## src/rtl/rs_pkg.sv

```systemverilog
// Shared RS(32,28) constants and GF(256) arithmetic for the encoder and
// the rs_dec_* decoder chain.
package rs_pkg;

  localparam logic [8:0] GF_POLY  = 9'h11D;
  localparam int         RS_N     = 32;
  localparam int         RS_K     = 28;
  localparam int         RS_NPAR  = 4;
  localparam int         CNT_W    = $clog2(RS_N);

  // g(x) = (x+1)(x+a)(x+a^2)(x+a^3) = x^4 + G3 x^3 + G2 x^2 + G1 x + G0
  localparam logic [7:0] RS_G0    = 8'h40;
  localparam logic [7:0] RS_G1    = 8'h78;
  localparam logic [7:0] RS_G2    = 8'h36;
  localparam logic [7:0] RS_G3    = 8'h0F;

  typedef enum logic [1:0] {
    ST_IDLE,
    ST_DATA,
    ST_PARITY
  } enc_state_e;

  // Shift-and-add GF(256) multiply, reduced by GF_POLY.
  function automatic logic [7:0] gf256_mul(input logic [7:0] a, input logic [7:0] b);
    logic [7:0] acc;
    logic [7:0] sh;
    acc = '0;
    sh  = a;
    for (int i = 0; i < 8; i++) begin
      if (b[i]) acc ^= sh;
      sh = sh[7] ? ((sh << 1) ^ GF_POLY[7:0]) : (sh << 1);
    end
    return acc;
  endfunction

endpackage

```

## src/rtl/rs_enc_32_28_if.sv

```systemverilog
// Byte-stream interface of the RS(32,28) encoder: input stream
// (i_data/i_valid/o_ready) and output stream (o_data/o_valid/i_ready,
// framing flags). Signal names are from the encoder's point of view.
interface rs_enc_32_28_if;
  logic [7:0] i_data;
  logic       i_valid;
  logic       o_ready;
  logic [7:0] o_data;
  logic       o_valid;
  logic       i_ready;
  logic       o_sof;
  logic       o_eof;

  // Encoder side
  modport slave (
    input  i_data, i_valid, i_ready,
    output o_ready, o_data, o_valid, o_sof, o_eof
  );

  // Source/sink side
  modport master (
    output i_data, i_valid, i_ready,
    input  o_ready, o_data, o_valid, o_sof, o_eof
  );
endinterface

```

## src/rtl/gf256_mul_const.sv

```systemverilog
// Multiply by a constant in GF(256): an 8x8 XOR matrix whose column j is
// C * alpha^j, folded to constants at elaboration.
import rs_pkg::*;

module gf256_mul_const #(
  parameter logic [7:0] C = 8'h01
) (
  input  logic [7:0] din,
  output logic [7:0] dout
);

  // XOR together the matrix columns selected by the set input bits.
  always_comb begin
    // NOTE: dout gets a default before the loop so no path leaves it unassigned (no latch).
    dout = '0;
    for (int j = 0; j < 8; j++) begin
      dout ^= {8{din[j]}} & gf256_mul(C, 8'(1 << j));
    end
  end

endmodule

```

## src/rtl/rs_enc_32_28.sv

```systemverilog
// Byte-serial systematic RS(32,28) encoder. Data bytes pass through one
// output register while a degree-4 LFSR accumulates the remainder; the
// four parity bytes p3..p0 are then shifted out with no bubble.
import rs_pkg::*;

module rs_enc_32_28 (
  input  logic           i_clk,
  input  logic           i_resb,
  rs_enc_32_28_if.slave  bus
);

  enc_state_e       state;
  logic [CNT_W-1:0] cnt;
  logic [7:0]       p3, p2, p1, p0;

  logic [7:0]       data_q;
  logic             valid_q;
  logic             sof_q;
  logic             eof_q;

  logic [7:0]       fb;
  logic [7:0]       m3, m2, m1, m0;
  logic             out_free;
  logic             accept;

  // The output register can take a new byte when empty or draining.
  assign out_free     = ~valid_q | bus.i_ready;
  assign bus.o_ready  = (state == ST_DATA) & out_free;
  assign accept       = bus.i_valid & bus.o_ready;

  assign bus.o_data   = data_q;
  assign bus.o_valid  = valid_q;
  assign bus.o_sof    = sof_q;
  assign bus.o_eof    = eof_q;

  assign fb = bus.i_data ^ p3;

  gf256_mul_const #(.C(RS_G3)) u_mul_g3 (.din(fb), .dout(m3));
  gf256_mul_const #(.C(RS_G2)) u_mul_g2 (.din(fb), .dout(m2));
  gf256_mul_const #(.C(RS_G1)) u_mul_g1 (.din(fb), .dout(m1));
  gf256_mul_const #(.C(RS_G0)) u_mul_g0 (.din(fb), .dout(m0));

  // Frame FSM, LFSR and output register, all updated together.
  always_ff @(posedge i_clk or negedge i_resb) begin
    if (!i_resb) begin
      // NOTE: non-blocking assignments so every register samples pre-edge values.
      state   <= ST_IDLE;
      cnt     <= '0;
      p3      <= '0;
      p2      <= '0;
      p1      <= '0;
      p0      <= '0;
      data_q  <= '0;
      valid_q <= 1'b0;
      sof_q   <= 1'b0;
      eof_q   <= 1'b0;
    end else begin
      // A transferred byte empties the register unless a new load below refills it.
      if (valid_q && bus.i_ready) valid_q <= 1'b0;

      case (state)
        ST_IDLE: begin
          state <= ST_DATA;
        end

        ST_DATA: begin
          if (accept) begin
            data_q  <= bus.i_data;
            valid_q <= 1'b1;
            sof_q   <= (cnt == '0);
            eof_q   <= 1'b0;
            p3      <= p2 ^ m3;
            p2      <= p1 ^ m2;
            p1      <= p0 ^ m1;
            p0      <= m0;
            if (cnt == CNT_W'(RS_K - 1)) begin
              cnt   <= '0;
              state <= ST_PARITY;
            end else begin
              cnt   <= cnt + 1'b1;
            end
          end
        end

        ST_PARITY: begin
          if (out_free) begin
            data_q  <= p3;
            valid_q <= 1'b1;
            sof_q   <= 1'b0;
            eof_q   <= (cnt == CNT_W'(RS_NPAR - 1));
            p3      <= p2;
            p2      <= p1;
            p1      <= p0;
            p0      <= '0;
            if (cnt == CNT_W'(RS_NPAR - 1)) begin
              cnt   <= '0;
              state <= ST_DATA;
            end else begin
              cnt   <= cnt + 1'b1;
            end
          end
        end

        default: begin
          state <= ST_IDLE;
        end
      endcase
    end
  end

endmodule

```

## src/flat_wrapper.sv

```systemverilog
// flat-port wrapper written by rule: the top's interface ports become plain ports
module rs_enc_32_28_flat 
  (i_clk, i_resb, bus_i_data, bus_i_valid, bus_i_ready, bus_o_ready, bus_o_data, bus_o_valid, bus_o_sof, bus_o_eof);
  rs_enc_32_28_if bus_i ();
  input  logic i_clk;
  input  logic i_resb;
  input wire logic [$bits(bus_i.i_data)-1:0] bus_i_data;
  input wire logic [$bits(bus_i.i_valid)-1:0] bus_i_valid;
  input wire logic [$bits(bus_i.i_ready)-1:0] bus_i_ready;
  output wire logic [$bits(bus_i.o_ready)-1:0] bus_o_ready;
  output wire logic [$bits(bus_i.o_data)-1:0] bus_o_data;
  output wire logic [$bits(bus_i.o_valid)-1:0] bus_o_valid;
  output wire logic [$bits(bus_i.o_sof)-1:0] bus_o_sof;
  output wire logic [$bits(bus_i.o_eof)-1:0] bus_o_eof;
  assign bus_i.i_data = bus_i_data;
  assign bus_i.i_valid = bus_i_valid;
  assign bus_i.i_ready = bus_i_ready;
  assign bus_o_ready = bus_i.o_ready;
  assign bus_o_data = bus_i.o_data;
  assign bus_o_valid = bus_i.o_valid;
  assign bus_o_sof = bus_i.o_sof;
  assign bus_o_eof = bus_i.o_eof;
  rs_enc_32_28 u_core (.i_clk(i_clk), .i_resb(i_resb), .bus(bus_i));
endmodule
```

## config.mk

```make
export PLATFORM = asap7
export DESIGN_NAME = rs_enc_32_28_flat
export DESIGN_NICKNAME = d
export VERILOG_FILES = /design/src/rtl/rs_pkg.sv /design/src/rtl/rs_enc_32_28_if.sv /design/src/rtl/gf256_mul_const.sv /design/src/rtl/rs_enc_32_28.sv /design/src/flat_wrapper.sv
export SDC_FILE = /design/constraint.sdc
export NUM_CORES = 1
export LEC_CHECK = 0
export BUFFER_PORTS_ARGS = -buffer_cell BUFx2_ASAP7_75t_R
export CAP_MARGIN = 20
export CORE_MARGIN = 2.5
export CORE_UTILIZATION = 65
export CORNER = TC
export CTS_CLUSTER_DIAMETER = 8
export DETAILED_ROUTE_END_ITERATION = 16
export PLACE_DENSITY = 0.86
export SLEW_MARGIN = 25
export SYNTH_ARGS = -nofsm -noshare
export SYNTH_HDL_FRONTEND = slang
export SYNTH_HIERARCHICAL = 1
export SYNTH_MINIMUM_KEEP_SIZE = 0
export SYNTH_SLANG_ARGS = --single-unit
```

## constraint.sdc

```tcl
# times in ps, capacitances in fF
create_clock -name i_clk -period 950 [get_ports i_clk]
set_clock_uncertainty 10 [all_clocks]
set_input_delay 190 -clock i_clk [delete_from_list [all_inputs] [get_ports i_clk]]
set_output_delay 190 -clock i_clk [all_outputs]
set_load 1 [all_outputs]
```

==> impl_metrics.py <==
metrics = {
    "run_status": {
        "status": "finished clean",
    },
    "synthesis": {
        "syn_inst": 345,
        "yosys.area.top_type": "DFFASRHQNx1",
        "yosysTopAreaCellShare": 0.361,
        "synthesis.area_um2": 52.5,
        "avgSynthCellArea_um2": 0.152,
        "synth_warnings": 37,
        "synth_cell_types": 31,
        "ys_seq_area_frac": 0.361,
        "synth_area_leaders": "DFFASRHQNx1, XNOR2x2, XNOR2x1",
        "ys_seq_elements": 50,
    },
    "placement": {
        "place_ws_ps": 417,
        "place_congestion": 0.563,
        "dp_hpwl_um": 641,
        "placed_cells": 466,
        "port-buffer-count": 23,
    },
    "sta": {
        "rsz0062_at_grt": "no",
        "hold_violations": 0,
        "maxSlewHeadroom": 0.443,
        "worst_slew_pin_slew_ps": 178,
        "finalCriticalPeriod_ps": 531,
        "setup_viol": 0,
        "timing.hold.ws_ps": 44.9,
        "slew_violations": 0,
        "setup_ws_ps": 419,
        "period_share": 0.559,
        "fmax_mhz": 1880,
        "tns_ps": 0,
    },
    "final_layout": {
        "layoutNonFillerInstCount": 476,
        "final_layout_size_suffix_gt1_frac": 0.362,
        "area_growth_pct": 11.2,
        "nets": 423,
        "n_fill_cell": 370,
        "diodes": 0,
    },
    "clock_network": {
        "clkSlewWorstSetupHoldPaths_ps": 47,
        "postCtsSetupBuffers": 0,
        "htree_levels": 2,
        "cts_tree": "built",
        "cts_root_buf": "BUFx2",
        "insertion_delay_ps": 58,
        "cts_inserted_buffers": 5,
        "clockBufferDepth": 2,
        "cts_hold_buf": 0,
        "cts.sink_count": 50,
        "cts_resized": 0,
    },
    "floorplanning": {
        "io_pins": 24,
        "core_um2": 77.0,
        "initial_utilization": 0.682,
        "die_h_um": 14.0,
        "core.rowCount": 32,
        "die_x_um": 14.0,
        "fp.dieArea_um2": 196,
    },
    "global_route": {
        "grt_usage": 0.0553,
        "grtUsagem4": 0.0126,
        "grt_pass1_vias": 2891,
        "m3_usage": 0.116,
        "grt.busiest_layer": "M2",
        "grt_max_degree": 51,
        "m2_usage": 0.128,
        "grt.overflow.total": 0,
        "grt_pass1_wl_um": 1450,
    },
    "route": {
        "vias": 3198,
        "postRouteAntennaNets": 0,
        "wire_per_inst_um": 1.87,
        "routed_via_density": 6.72,
        "drtIter0Drc": 62,
        "drtPass1Iterations": 3,
        "totalWireLength_um": 891,
        "drc": 0,
    },
    "job": {
        "cap_violations": 0,
    },
    "setup_path": {
        "end_kind": "primary output",
        "crit_fanout": 36,
        "required_ps": 750,
        "critPathArrivalTime_ps": 331,
        "critPathKind": "flop to primary output",
        "startpoint_type": "flop",
    },
    "min_path": {
        "holdCritPathClass": "flop to flop",
    },
}
==> logic make-up (layout without fill, tap and decap cells) <==
group	after synthesis	in the layout	share of synthesized area
AOI/OAI and AO/OA	88	88	0.174
xor gates and xnor gates	101	101	0.316
buffers and inverters	51	69	0.0545
DFF	50	50	0.361
other	1	50	0.000834
and+or+nand+nor	54	54	0.0931
==> worst max-delay path, cell delays in order, from the launching register on <==
cell and delay (ps):
DFFASRHQNx1 97, INVx2 77, AND3x1 63, BUFx2 30
==> path summary, 6_finish.rpt <==
path,slack (ps),to,from,cells past startpoint
max,419,bus_o_ready,u_core/state[0]$_DFFE_PN0P_,3
min,45,u_core/bus.o_data[5]$_DFFE_PN0P_,u_core/bus.o_data[5]$_DFFE_PN0P_,1
max reg2reg,515,u_core/bus.o_data[4]$_DFFE_PN0P_,u_core/state[1]$_DFFE_PN0P_,5
min reg2reg,45,u_core/bus.o_data[5]$_DFFE_PN0P_,u_core/bus.o_data[5]$_DFFE_PN0P_,1
max in group asynchronous,728,u_core/p3[2]$_DFFE_PN0P_,i_resb,3
min in group asynchronous,112,u_core/cnt[4]$_DFFE_PN0P_,i_resb,1
==> per-stage QoR <==
step | instance area [um^2] | util
3_5_place_dp | 57.0 | 0.740
3_3_place_gp | 57.0 | 0.740
6_report | 58.3 | 0.758
2_1_floorplan | 54.6 | -
5_1_grt | 58.3 | 0.758
4_1_cts | 57.8 | 0.751
==> cell type report <==
type                    instances  area, um^2  area share
multi-input cells             243        30.6       0.525
flip-flops and latches         50        19.0       0.325
repair buffers                 27        2.38      0.0407
tie cells                      50        2.19      0.0375
well taps                      64        1.87      0.0320
inverters                      34        1.50      0.0257
clock buffers                   7       0.744      0.0127
clock inverters                 1      0.0875     0.00150
==> layer usage <==
| layer | up-vias | part of all wire | wire [um] |
|---|---|---|---|
| M5 | 0 | 0.016 | 14 |
| M6 | 0 | 0 | 0 |
| M7 | - | 0 | 0 |
| M3 | 218 | 0.53 | 476 |
| M2 | 1794 | 0.36 | 318 |
| M4 | 15 | 0.092 | 82 |
| M1 | 1171 | - | - |
==> synth_stat cells <==
| library cell | number |
|---|---|
| OA21x2 | 24 |
| AND3x1 | 3 |
| XOR2x2 | 10 |
| AO21x1 | 33 |
| OR2x2 | 2 |
| AOI21x1 | 8 |
| XNOR2x1 | 22 |
| AND4x1 | 2 |
| OA211x2 | 9 |
| AOI211x1 | 2 |
| BUFx3 | 5 |
| XOR2x1 | 5 |
| BUFx2 | 11 |
| TIEHIx1 | 1 |
| AND5x1 | 3 |
| OR4x1 | 1 |
| DFFASRHQNx1 | 50 |
| AND2x2 | 4 |
| NOR2x1 | 25 |
| AO32x1 | 8 |
| OAI22x1 | 1 |
| AO22x1 | 1 |
| OR3x1 | 9 |
| AO221x1 | 1 |
| XNOR2x2 | 64 |
| INVx2 | 1 |
| OR5x1 | 1 |
| BUFx4f | 1 |
| OAI21x1 | 1 |
| INVx1 | 33 |
| NAND2x1 | 4 |
==> sequential cells by signal, summed over array words and instances (netlist names) <==
signal,cells
u_core/p0,8
u_core/bus.o_valid,1
u_core/p3,8
u_core/state,2
u_core/p2,8
u_core/cnt,5
u_core/bus.o_data,8
u_core/bus.o_sof,1
u_core/bus.o_eof,1
u_core/p1,8
==> placed cells by master (no fill, tap or decap), types with 2 or more instances in the layout <==
cell / instances
BUFx3: 2
OR3x1: 9
AO21x1: 33
BUFx2: 28
INVx1: 33
AOI21x1: 8
XNOR2x2: 64
XOR2x1: 5
AND2x2: 4
OA21x2: 24
OA211x2: 9
AND4x1: 2
DFFASRHQNx1: 50
BUFx12f: 2
AOI211x1: 2
TIEHIx1: 50
XOR2x2: 10
OR2x2: 2
NOR2x1: 25
AO32x1: 8
NAND2x1: 4
XNOR2x1: 22
AND5x1: 3
AND3x1: 3
Power is left out: the tool's default activity adds up to more than one toggle a clock period on the data nets, which glitch-free logic cannot reach.
